[config.mk]
export PLATFORM = ihp-sg13g2
export DESIGN_NAME = led_pattern_sequencer
export DESIGN_NICKNAME = d
export VERILOG_FILES = /design/src/rtl/led_seq_pkg.sv /design/src/rtl/led_seq_timebase.sv /design/src/rtl/led_pattern_sequencer.sv
export SDC_FILE = /design/constraint.sdc
export NUM_CORES = 1
export LEC_CHECK = 0
export BUFFER_PORTS_ARGS = -buffer_cell sg13g2_buf_2
export CORE_ASPECT_RATIO = 1.1
export CORE_UTILIZATION = 30
export CTS_CLUSTER_DIAMETER = 100
export DETAILED_ROUTE_END_ITERATION = 8
export GPL_TIMING_DRIVEN = 0
export PLACE_DENSITY_LB_ADDON = 0.2
export SLEW_MARGIN = 20
export SYNTH_ARGS = -nofsm -noshare
export SYNTH_HDL_FRONTEND = slang
export SYNTH_SLANG_ARGS = --single-unit
export TNS_END_PERCENT = 10
[constraint.sdc]
create_clock -name clk_clk -period 4.15 [get_ports clk_clk]
set_clock_uncertainty 0.15 [all_clocks]
set_input_delay 0.83 -clock clk_clk [delete_from_list [all_inputs] [get_ports clk_clk]]
set_output_delay 0.83 -clock clk_clk [all_outputs]
set_load 0.02 [all_outputs]
[src/rtl/led_seq_pkg.sv]
// Shared types and constants for the LED pattern sequencer.
// Optional build macro: LED_PWM_EN (adds PWM dimming and the DUTY register).
package led_seq_pkg;

    typedef enum logic [1:0] {
        ModeManual = 2'd0,
        ModeShift  = 2'd1,
        ModeBounce = 2'd2,
        ModeBlink  = 2'd3
    } mode_e;

    typedef enum logic [1:0] {
        StIdle = 2'd0,
        StRun  = 2'd1,
        StFab  = 2'd2
    } state_e;

    localparam logic [2:0] AddrCtrl   = 3'd0;
    localparam logic [2:0] AddrManual = 3'd1;
    localparam logic [2:0] AddrPeriod = 3'd2;
    localparam logic [2:0] AddrStatus = 3'd3;
    localparam logic [2:0] AddrDuty   = 3'd4;

    localparam int unsigned CtrlModeLsb     = 0;
    localparam int unsigned CtrlRunBit      = 8;
    localparam int unsigned CtrlFabAllowBit = 9;
    localparam int unsigned StatusStateLsb  = 8;

endpackage

[src/rtl/led_seq_timebase.sv]
// Step-rate timer: counts 0..period-1 and strobes step on the last count.
// Periods of 0 or 1 step every cycle; freeze holds the count, clear restarts it.
module led_seq_timebase (
    input  logic        clk_i,
    input  logic        rst_ni,
    input  logic        clear_i,
    input  logic        freeze_i,
    input  logic [31:0] period_i,
    output logic        step_o
);

    logic [31:0] cnt_q;

    // Step when at or past the last count so a shortened period wraps at once.
    always_comb begin
        step_o = 1'b0;
        if (!freeze_i && !clear_i) begin
            step_o = (period_i <= 32'd1) || (cnt_q >= period_i - 32'd1);
        end
    end

    // Counter: clear has priority, then freeze, then count/wrap.
    always_ff @(posedge clk_i) begin
        if (!rst_ni) begin
            cnt_q <= '0;
        end else if (clear_i) begin
            cnt_q <= '0;
        end else if (!freeze_i) begin
            cnt_q <= step_o ? 32'd0 : cnt_q + 32'd1;
        end
    end

endmodule

[src/rtl/led_pattern_sequencer.sv]
// Avalon-MM LED controller: register file, pattern generator, fabric arbitration.
// Optional build macro: LED_PWM_EN (8-bit PWM dimming gated by the DUTY register).
module led_pattern_sequencer
    import led_seq_pkg::*;
#(
    parameter int unsigned NUM_LEDS       = 8,
    parameter int unsigned DEFAULT_PERIOD = 50_000_000
) (
    input  logic                clk_clk,
    input  logic                reset_reset_n,
    input  logic [2:0]          avs_address,
    input  logic                avs_write,
    input  logic [31:0]         avs_writedata,
    input  logic                avs_read,
    output logic [31:0]         avs_readdata,
    input  logic                fab_req,
    input  logic [NUM_LEDS-1:0] fab_leds,
    output logic                fab_gnt,
    output logic [NUM_LEDS-1:0] leds
);

    localparam logic [NUM_LEDS-1:0] LedOne = NUM_LEDS'(1);

    mode_e               mode_q;
    logic                run_q, fab_allow_q;
    logic [NUM_LEDS-1:0] manual_q;
    logic [31:0]         period_q;

    state_e              state_q, state_d;
    logic                fab_gnt_q;
    logic [NUM_LEDS-1:0] raw_q, raw_d, leds_q, gate_mask;
    logic [NUM_LEDS-1:0] pattern_q, pattern_d;
    logic                phase_q, phase_d;  // bounce: moving up; blink: showing MANUAL
    logic [31:0]         rdata_q, rdata_d;

    logic  ctrl_wr, reload, step;
    mode_e wr_mode;

    assign ctrl_wr = avs_write && (avs_address == AddrCtrl);
    assign wr_mode = mode_e'(avs_writedata[CtrlModeLsb +: 2]);
    // Restart the sequence when run goes high or the mode changes while running.
    assign reload  = ctrl_wr && avs_writedata[CtrlRunBit] && (!run_q || (wr_mode != mode_q));

    led_seq_timebase u_timebase (
        .clk_i    (clk_clk),
        .rst_ni   (reset_reset_n),
        .clear_i  (reload),
        .freeze_i (state_q != StRun),
        .period_i (period_q),
        .step_o   (step)
    );

    // Host-programmed control registers.
    always_ff @(posedge clk_clk) begin
        if (!reset_reset_n) begin
            mode_q      <= ModeManual;
            run_q       <= 1'b0;
            fab_allow_q <= 1'b0;
            manual_q    <= '0;
            period_q    <= DEFAULT_PERIOD;
        end else if (avs_write) begin
            case (avs_address)
                AddrCtrl: begin
                    mode_q      <= wr_mode;
                    run_q       <= avs_writedata[CtrlRunBit];
                    fab_allow_q <= avs_writedata[CtrlFabAllowBit];
                end
                AddrManual: manual_q <= avs_writedata[NUM_LEDS-1:0];
                AddrPeriod: period_q <= avs_writedata;
                default: ;
            endcase
        end
    end

`ifdef LED_PWM_EN
    logic [7:0] duty_q, pwm_cnt_q;

    // Free-running PWM counter and DUTY register.
    always_ff @(posedge clk_clk) begin
        if (!reset_reset_n) begin
            duty_q    <= 8'hFF;
            pwm_cnt_q <= '0;
        end else begin
            pwm_cnt_q <= pwm_cnt_q + 8'd1;
            if (avs_write && (avs_address == AddrDuty)) begin
                duty_q <= avs_writedata[7:0];
            end
        end
    end

    assign gate_mask = (pwm_cnt_q < duty_q) ? '1 : '0;
`else
    assign gate_mask = '1;
`endif

    // Arbitration, LED source select, pattern stepping and read mux.
    always_comb begin
        if (fab_req && fab_allow_q) begin
            state_d = StFab;
        end else if (run_q) begin
            state_d = StRun;
        end else begin
            state_d = StIdle;
        end

        case (state_q)
            StRun:   raw_d = pattern_q;
            StFab:   raw_d = fab_leds;
            default: raw_d = manual_q;
        endcase

        pattern_d = pattern_q;
        phase_d   = phase_q;
        if (reload) begin
            phase_d   = 1'b1;
            pattern_d = ((wr_mode == ModeShift) || (wr_mode == ModeBounce)) ? LedOne : manual_q;
        end else if (step) begin
            case (mode_q)
                ModeShift: pattern_d = {pattern_q[NUM_LEDS-2:0], pattern_q[NUM_LEDS-1]};
                ModeBounce: begin
                    if (phase_q) begin
                        phase_d   = !pattern_q[NUM_LEDS-1];
                        pattern_d = pattern_q[NUM_LEDS-1] ? pattern_q >> 1 : pattern_q << 1;
                    end else begin
                        phase_d   = pattern_q[0];
                        pattern_d = pattern_q[0] ? pattern_q << 1 : pattern_q >> 1;
                    end
                end
                ModeBlink: begin
                    phase_d   = !phase_q;
                    pattern_d = phase_q ? '0 : manual_q;
                end
                default: pattern_d = manual_q;
            endcase
        end

        rdata_d = '0;
        case (avs_address)
            AddrCtrl: begin
                rdata_d[CtrlModeLsb +: 2]  = mode_q;
                rdata_d[CtrlRunBit]        = run_q;
                rdata_d[CtrlFabAllowBit]   = fab_allow_q;
            end
            AddrManual: rdata_d[NUM_LEDS-1:0] = manual_q;
            AddrPeriod: rdata_d = period_q;
            AddrStatus: begin
                rdata_d[NUM_LEDS-1:0]         = raw_q;
                rdata_d[StatusStateLsb +: 2]  = state_q;
            end
`ifdef LED_PWM_EN
            AddrDuty: rdata_d[7:0] = duty_q;
`endif
            default: ;
        endcase
    end

    // Sequencer FSM with registered LED, grant and read-data outputs.
    always_ff @(posedge clk_clk) begin
        if (!reset_reset_n) begin
            state_q   <= StIdle;
            fab_gnt_q <= 1'b0;
            raw_q     <= '0;
            leds_q    <= '0;
            pattern_q <= '0;
            phase_q   <= 1'b1;
            rdata_q   <= '0;
        end else begin
            state_q   <= state_d;
            fab_gnt_q <= (state_d == StFab);
            raw_q     <= raw_d;
            leds_q    <= raw_d & gate_mask;
            pattern_q <= pattern_d;
            phase_q   <= phase_d;
            if (avs_read) begin
                rdata_q <= rdata_d;
            end
        end
    end

    assign avs_readdata = rdata_q;
    assign fab_gnt      = fab_gnt_q;
    assign leds         = leds_q;

endmodule

==> results_tabular.tex, run 1 <==
\begin{tabular}{lr}
\hline
Metric & Value \\
\hline
\multicolumn{2}{l}{\textbf{CTS}} \\
Largest buffer count on any clock path & 3 \\
Clock latency at the later pin of the worst-skew pair & 0.37 ns \\
Clock-pin slew on the worst setup and hold paths & 0.02 ns \\
Inserted Clock Buffers & 49 \\
CTS tree & done \\
Cts repair resizes & 0 \\
Number of levels the H-tree was split into & 5 \\
Total clock sinks & 127 \\
Number of buffers inserted for hold repair after clock tree synthesis & 0 \\
Post-CTS setup buffer count & 0 \\
CTS root buf & sg13g2\_buf\_8 \\
\multicolumn{2}{l}{\textbf{Pwr}} \\
PD cells & 188 mW/mm² \\
Leakage & 1980 nW \\
Peak supply drop & 0.00236 V \\
Total Power & 3.46 mW \\
\multicolumn{2}{l}{\textbf{Worst setup path}} \\
Setup crit end kind & register \\
Kind of critical path & register to register \\
Family with the most delay on the worst path & simple AND/OR/NAND/NOR gates \\
Count of buffer and inverter cells on the critical path & 8 \\
Max stage delay on crit path & 0.37 ns \\
Data required time at the worst endpoint & 4.24 ns \\
CP Data Arrival Time & 3.75 ns \\
Worst setup SP type & register \\
Cell breakdown of the critical path & buf\_8, buf\_1, nor4\_2, and4\_1, buf\_2, buf\_8, buf\_1, a22oi\_1, nand3b\_1, nand4\_1, or2\_1, a21o\_1, nand4\_1, o21ai\_1, nand4\_1, buf\_4, buf\_16, buf\_1, nor2\_2 \\
Max Fanout on Critical Path & 8 \\
Cell at the slowest stage of the critical path & sg13g2\_nor4\_2 \\
\multicolumn{2}{l}{\textbf{Job}} \\
Number of max-capacitance violations reported & 0 \\
\multicolumn{2}{l}{\textbf{Yosys}} \\
Post-synthesis area per instance & 14.9 µm² \\
Yosys top cell by area & sg13g2\_dfrbpq\_1 \\
Unique cell type count in the Yosys netlist & 39 \\
Synth warn & 1 \\
Main area contributors after synthesis & sg13g2\_dfrbpq\_1 42\%, sg13g2\_nand2\_1 6.0\%, sg13g2\_a21oi\_1 4.8\%, sg13g2\_a22oi\_1 4.2\%, sg13g2\_buf\_1 3.9\% \\
Cells after Synth & 1000 \\
Post-synthesis sequential area ratio & 41.8\% \\
Post-synthesis cell area & 0.0149 mm² \\
Share of Yosys cell area claimed by the top area cell type & 41.8\% \\
Synth Flop Type & sg13g2\_dfrbpq\_1 \\
Number of register bits inferred by synthesis & 127 \\
\multicolumn{2}{l}{\textbf{Layout}} \\
Post-layout net count & 1357 \\
Share of final-layout standard cells stronger than drive strength 1 & 15.8\% \\
Signed area change from the synthesized netlist to the final layout & 23.8\% \\
Core Util, Final & 37.7\% \\
Antenna Cells & 0 \\
Fillers & 3175 \\
Highest-count cells in the layout ignoring fill and taps & 128 x sg13g2\_buf\_1, 127 x sg13g2\_dfrbpq\_1, 127 x sg13g2\_tiehi \\
Leading cell type in the layout, fill and taps excluded & sg13g2\_buf\_1 \\
Final Non-Filler Cells & 1308 \\
\multicolumn{2}{l}{\textbf{Global route}} \\
Metal3 Usage GRT & 11.5\% \\
Overflow left after global routing & 0 \\
Vias in the first global route & 7827 \\
First-pass GRT wire length & 56600 µm \\
GR Layer Usage Metal4 & 0\% \\
Number of antenna violations at the first check in global routing & 0 \\
Maximum number of pins on one net before global-route repair & 17 \\
Metal2 global-route usage & 19.7\% \\
Combined global-route utilization of all metal layers & 7.58\% \\
Grt peak-use layer & Metal2 \\
\multicolumn{2}{l}{\textbf{STA}} \\
Achievable Freq & 273 MHz \\
Final hold violation count & 0 \\
Tightest hold margin & 0.158 ns \\
Tightest Pin Transition & 0.418 ns \\
Pins over their fanout limit & 1 \\
Final worst-path cycle share & 88.3\% \\
Setup TNS & 0 ns \\
Time the final worst path needs with I/O delays and setup & 3.67 ns \\
Setup repair after global routing missed its margin & no \\
Count of final max-slew check failures & 0 \\
Worst max-slew margin expressed relative to the limit & 83.3\% \\
Final setup violation count & 0 \\
\multicolumn{2}{l}{\textbf{Placed design}} \\
Global placer's final weighted congestion & 0.480 \\
PortBufs & 83 \\
Number of cells after detailed placement & 1258 \\
Final HPWL from detailed placement & 30400 µm \\
\multicolumn{2}{l}{\textbf{Hold path}} \\
Min-delay worst type & register to register \\
\multicolumn{2}{l}{\textbf{Floorplanning}} \\
Width of the die & 247 µm \\
Starting density of the core & 30.5\% \\
Tap cell count & 0 \\
Total number of placement rows & 61 \\
DIE AREA & 0.0664 mm² \\
Core region area & 0.0488 mm² \\
Die Y-Extent & 268 µm \\
Number of primary I/O pins & 89 \\
\multicolumn{2}{l}{\textbf{Route}} \\
DRT iter0 DRCs & 368 \\
Detail Route Antenna Nets & 0 \\
Final routed wire length divided by cell count & 29.1 µm \\
Vias per inst & 5.93 \\
Length of the first detailed-routing pass in iterations & 4 \\
Drt drc & 0 \\
Number of vias after detailed routing & 7752 \\
Total wire length & 38100 µm \\
\multicolumn{2}{l}{\textbf{Outcome}} \\
Outcome & complete, but fails checks \\
Violated checks & max-fanout violations \\
\hline
\end{tabular}
==> area by class of cell <==
type,count,area [µm²],share of cell area (%)
Inverter,34,185,1.01
Clock buffer,49,1500,8.17
Sequential cell,127,6220,33.8
Tie cell,127,922,5.01
Multi-Input combinational cell,726,7320,39.8
Clock inverter,1,5.44,0.0296
Timing Repair Buffer,132,1110,6.02
Buffer,112,1140,6.19
==> layer usage <==
metal	share of wire (%)	routed length (µm)
Metal5	0	0
Metal4	2.8	1070
Metal3	42	15900
Metal2	56	21100
==> state kept, by name, summed over array words and instances (netlist names) <==
signal,count
state_q,2
pattern_q,8
avs_readdata,32
leds,8
fab_allow_q,1
u_timebase.cnt_q,32
period_q,32
manual_q,8
run_q,1
mode_q,2
phase_q,1
==> cells by family (layout without fill, tap and decap cells) <==
group	count (synthesis)	after routing	share of synthesized area, %
and+or+nand+nor	449	449	27.3
AOI/OAI and AO/OA	206	206	14.1
xor gates and xnor gates	48	48	4.69
DFF	127	127	41.8
muxes	23	23	3.08
other	1	127	0.0488
buffers and inverters	146	328	8.91
==> metrics by stage <==
stage / setup slack, ns / area, µm²
5_1_grt: 0.233 / 18400
3_5_place_dp: 0.488 / 16900
6_report: 0.484 / 18400
2_1_floorplan: 1.80 / 15800
3_3_place_gp: 1.16 / 16500
4_1_cts: 0.468 / 18400
==> worst paths after layout <==
check / start / endpoint / slack (ns) / cells after the start
max: period_q[2] / u_timebase.cnt_q[9] / 0.48 / 19
min: avs_readdata[2] / avs_readdata[2] / 0.16 / 2
max reg2reg: period_q[2] / u_timebase.cnt_q[9] / 0.48 / 19
min reg2reg: avs_readdata[2] / avs_readdata[2] / 0.16 / 2
==> synthesized netlist by cell type, types with 17 or more instances <==
cell and count:
sg13g2_a21oi_1 79, sg13g2_a221oi_1 17, sg13g2_a22oi_1 57, sg13g2_and2_1 18, sg13g2_buf_1 79, sg13g2_dfrbpq_1 127
sg13g2_inv_1 34, sg13g2_mux2_1 21, sg13g2_nand2_1 123, sg13g2_nand2b_1 40, sg13g2_nand3_1 36, sg13g2_nor2_1 78
sg13g2_nor2_2 31, sg13g2_nor2b_1 23, sg13g2_nor3_1 17, sg13g2_o21ai_1 43, sg13g2_xnor2_1 35
==> worst reg2reg max path, delay by kind of cell, from the launching register on <==
kind	cells	stage delay, ns
AO/OA/AOI/OAI	3	0.57
buffers and inverters	8	1.16
flip-flops	1	0.18
AND/OR/NAND/NOR	8	1.50
==> where the power goes <==
group,internal (mW),switching (mW)
clock,1.14,0.481
combinational,0.0608,0.109
sequential,1.66,0.00528
Note: power is estimated with default switching activity, not from simulation.
==> inputs of run 2 (changes only) <==
- ABC_CLOCK_PERIOD_IN_PS: not set -> 4150
- CORE_ASPECT_RATIO: 1.1 -> 1.4
- SETUP_SLACK_MARGIN: not set -> 0.05
==> run 2 against run 1 <==
Net effect: combinational power about the same; critical path type unchanged; the flow still finishes with violations (max-fanout violations); sequential power about the same; die area grew 0.31%; count of clock-buffer cells in the layout unchanged.
==> results_tabular.tex, run 2 (same netlist as run 1, synthesis figures left out) <==
\begin{tabular}{lr}
\hline
Metric & Value \\
\hline
\multicolumn{2}{l}{\textbf{Route}} \\
Sum of Metal4 wire segment lengths after detailed routing & 1250 µm (+17\%) \\
DRT iter0 DRCs & 449 (+22\%) \\
Vias per inst & 5.91 (-0.32\%) \\
Routed Metal2 length & 22700 µm (+7.4\%) \\
Drt drc & 0 (unchanged) \\
Total wire length & 39100 µm (+2.7\%) \\
Number of vias after detailed routing & 7727 (-0.32\%) \\
Detail Route Metal3 WL & 15100 µm (-4.6\%) \\
Detail Route Antenna Nets & 0 (unchanged) \\
Highest metal layer used by the detailed router & Metal4 \\
Final routed wire length divided by cell count & 29.9 µm (+2.7\%) \\
Length of the first detailed-routing pass in iterations & 4 (unchanged) \\
\multicolumn{2}{l}{\textbf{STA}} \\
Worst max-slew margin expressed relative to the limit & 82.0\% (-1.4 points) \\
Final setup violation count & 0 (unchanged) \\
Tightest Pin Transition & 0.452 ns (+0.0342 ns) \\
Pins over their fanout limit & 1 (unchanged) \\
Count of final max-slew check failures & 0 (unchanged) \\
Final worst-path cycle share & 88.3\% (about the same) \\
Achievable Freq & 273 MHz (about the same) \\
Setup TNS & 0 ns (unchanged) \\
Time the final worst path needs with I/O delays and setup & 3.67 ns (-0.0000240 ns) \\
Tightest hold margin & 0.161 ns (+0.00376 ns) \\
Setup repair after global routing missed its margin & no \\
Final hold violation count & 0 (unchanged) \\
\multicolumn{2}{l}{\textbf{Global route}} \\
Number of antenna violations at the first check in global routing & 0 (unchanged) \\
First-pass GRT wire length & 57800 µm (+2.0\%) \\
Overflow left after global routing & 0 (unchanged) \\
Combined global-route utilization of all metal layers & 7.85\% (+0.27 points) \\
Vias in the first global route & 7722 (-1.3\%) \\
Maximum number of pins on one net before global-route repair & 17 (unchanged) \\
\multicolumn{2}{l}{\textbf{Worst setup path}} \\
Kind of critical path & register to register \\
Max Fanout on Critical Path & 8 (unchanged) \\
CP Data Arrival Time & 3.76 ns (about the same) \\
Data required time at the worst endpoint & 4.25 ns (about the same) \\
Cell seen most often among critical-path stages & sg13g2\_buf\_1 \\
Cell at the slowest stage of the critical path & sg13g2\_nor4\_1 \\
Setup crit end kind & register \\
Max stage delay on crit path & 0.33 ns (-0.04 ns) \\
Worst setup SP type & register \\
Cell breakdown of the critical path & buf\_2, buf\_1, nor3\_1, and4\_1, buf\_4, buf\_1, buf\_8, buf\_1, a21oi\_1, nor4\_1, nor2\_1, nand4\_1, or4\_1, a21oi\_2, o21ai\_1, nand4\_1, buf\_4, buf\_16, buf\_1, nor2\_2 \\
\multicolumn{2}{l}{\textbf{Job}} \\
Number of max-capacitance violations reported & 0 (unchanged) \\
\multicolumn{2}{l}{\textbf{Placed design}} \\
Global placer's final weighted congestion & 0.488 (+1.8\%) \\
PortBufs & 83 (unchanged) \\
Final HPWL from detailed placement & 31300 µm (+2.8\%) \\
Number of cells after detailed placement & 1258 (unchanged) \\
Area post-placement & 0.0169 mm² (unchanged) \\
\multicolumn{2}{l}{\textbf{Floorplanning}} \\
Total number of placement rows & 69 (+13\%) \\
Starting density of the core & 30.4\% (-0.088 points) \\
Width of the die & 223 µm (-9.8\%) \\
DIE AREA & 0.0666 mm² (+0.31\%) \\
Core region area & 0.0490 mm² (+0.29\%) \\
Number of primary I/O pins & 89 (unchanged) \\
Die Y-Extent & 298 µm (+11\%) \\
Tap cell count & 0 (unchanged) \\
\multicolumn{2}{l}{\textbf{CTS}} \\
Total clock sinks & 127 (unchanged) \\
CTS root buf & sg13g2\_buf\_8 \\
Inserted Clock Buffers & 49 (unchanged) \\
Post-CTS setup buffer count & 0 (unchanged) \\
Number of buffers inserted for hold repair after clock tree synthesis & 0 (unchanged) \\
Largest buffer count on any clock path & 3 (unchanged) \\
Cts repair resizes & 0 (unchanged) \\
Clock-pin slew on the worst setup and hold paths & 0.03 ns (about the same) \\
Clock latency at the later pin of the worst-skew pair & 0.38 ns (about the same) \\
Number of levels the H-tree was split into & 5 (unchanged) \\
CTS tree & done \\
\multicolumn{2}{l}{\textbf{Pwr}} \\
Leakage & 1990 nW (+0.32\%) \\
Peak supply drop & 0.00464 V (+96\%) \\
PD cells & 188 mW/mm² (about the same) \\
\multicolumn{2}{l}{\textbf{Layout}} \\
Post-layout instance area & 0.0184 mm² (unchanged) \\
Share of final-layout standard cells stronger than drive strength 1 & 15.8\% (unchanged) \\
Multi-input combinational cell area & 0.00732 mm² (unchanged) \\
Signed area change from the synthesized netlist to the final layout & 23.8\% (unchanged) \\
Storage element area & 0.00622 mm² (unchanged) \\
Antenna Cells & 0 (unchanged) \\
Post-layout net count & 1357 (unchanged) \\
Leading cell type in the layout, fill and taps excluded & sg13g2\_buf\_1 \\
Final Non-Filler Cells & 1308 (unchanged) \\
Highest-count cells in the layout ignoring fill and taps & 128 x sg13g2\_buf\_1, 127 x sg13g2\_dfrbpq\_1, 127 x sg13g2\_tiehi \\
Core Util, Final & 37.6\% (-0.11 points) \\
Fillers & 3193 (+0.57\%) \\
\multicolumn{2}{l}{\textbf{Outcome}} \\
Outcome & complete, but fails checks \\
Violated checks & max-fanout violations \\
\multicolumn{2}{l}{\textbf{Hold path}} \\
Min-delay worst type & register to register \\
\hline
\end{tabular}
[run 2: cell counts in the layout (fill, tap and decap cells not counted)]
No cell type changed its count.
[run 2: path summary, 6_finish.rpt]
path / from / to / slack (ns) / cells after the start
setup / recovery: period_q[5] / u_timebase.cnt_q[4] / 0.48 / 20
hold / removal: avs_readdata[7] / avs_readdata[7] / 0.16 / 2
setup reg to reg: period_q[5] / u_timebase.cnt_q[4] / 0.48 / 20
hold reg to reg: avs_readdata[7] / avs_readdata[7] / 0.16 / 2
[run 2: layout make-up]
| class | instances | share of cell area [%] |
|---|---|---|
| Multi-Input combinational cell | 726 | 39.8 |
| Buffer | 112 | 6.19 |
| Tie cell | 127 | 5.01 |
| Clock buffer | 49 | 8.17 |
| Timing Repair Buffer | 132 | 6.02 |
| Clock inverter | 1 | 0.0296 |
| Sequential cell | 127 | 33.8 |
| Inverter | 34 | 1.01 |
[run 2: metal layers]
| layer | track usage, % | vias to the layer above |
|---|---|---|
| Metal3 | 11.1 | 180 |
| Metal5 | 0 | - |
| Metal1 | - | 4008 |
| Metal4 | 0.0899 | 0 |
| Metal2 | 21.1 | 3539 |
[run 2: worst max-delay path, delay by kind of cell (launching register included)]
kind | cells | cell delay (ns)
flops | 1 | 0.16
buf+inv | 9 | 1.33
simple gates | 8 | 1.44
compound gates | 3 | 0.44
[run 2: report_power, final]
| part | internal [mW] | total, mW | switching, mW |
|---|---|---|---|
| logic | 0.0608 | 0.171 | 0.111 |
| registers | 1.66 | 1.67 | 0.00545 |
| clock network | 1.14 | 1.62 | 0.481 |
[run 2: per-stage QoR]
step	total power, mW	setup slack (ns)
2_1_floorplan	1.78	1.80
3_3_place_gp	1.84	1.19
3_5_place_dp	1.85	0.600
4_1_cts	3.48	0.569
5_1_grt	3.57	0.331
6_report	3.46	0.484
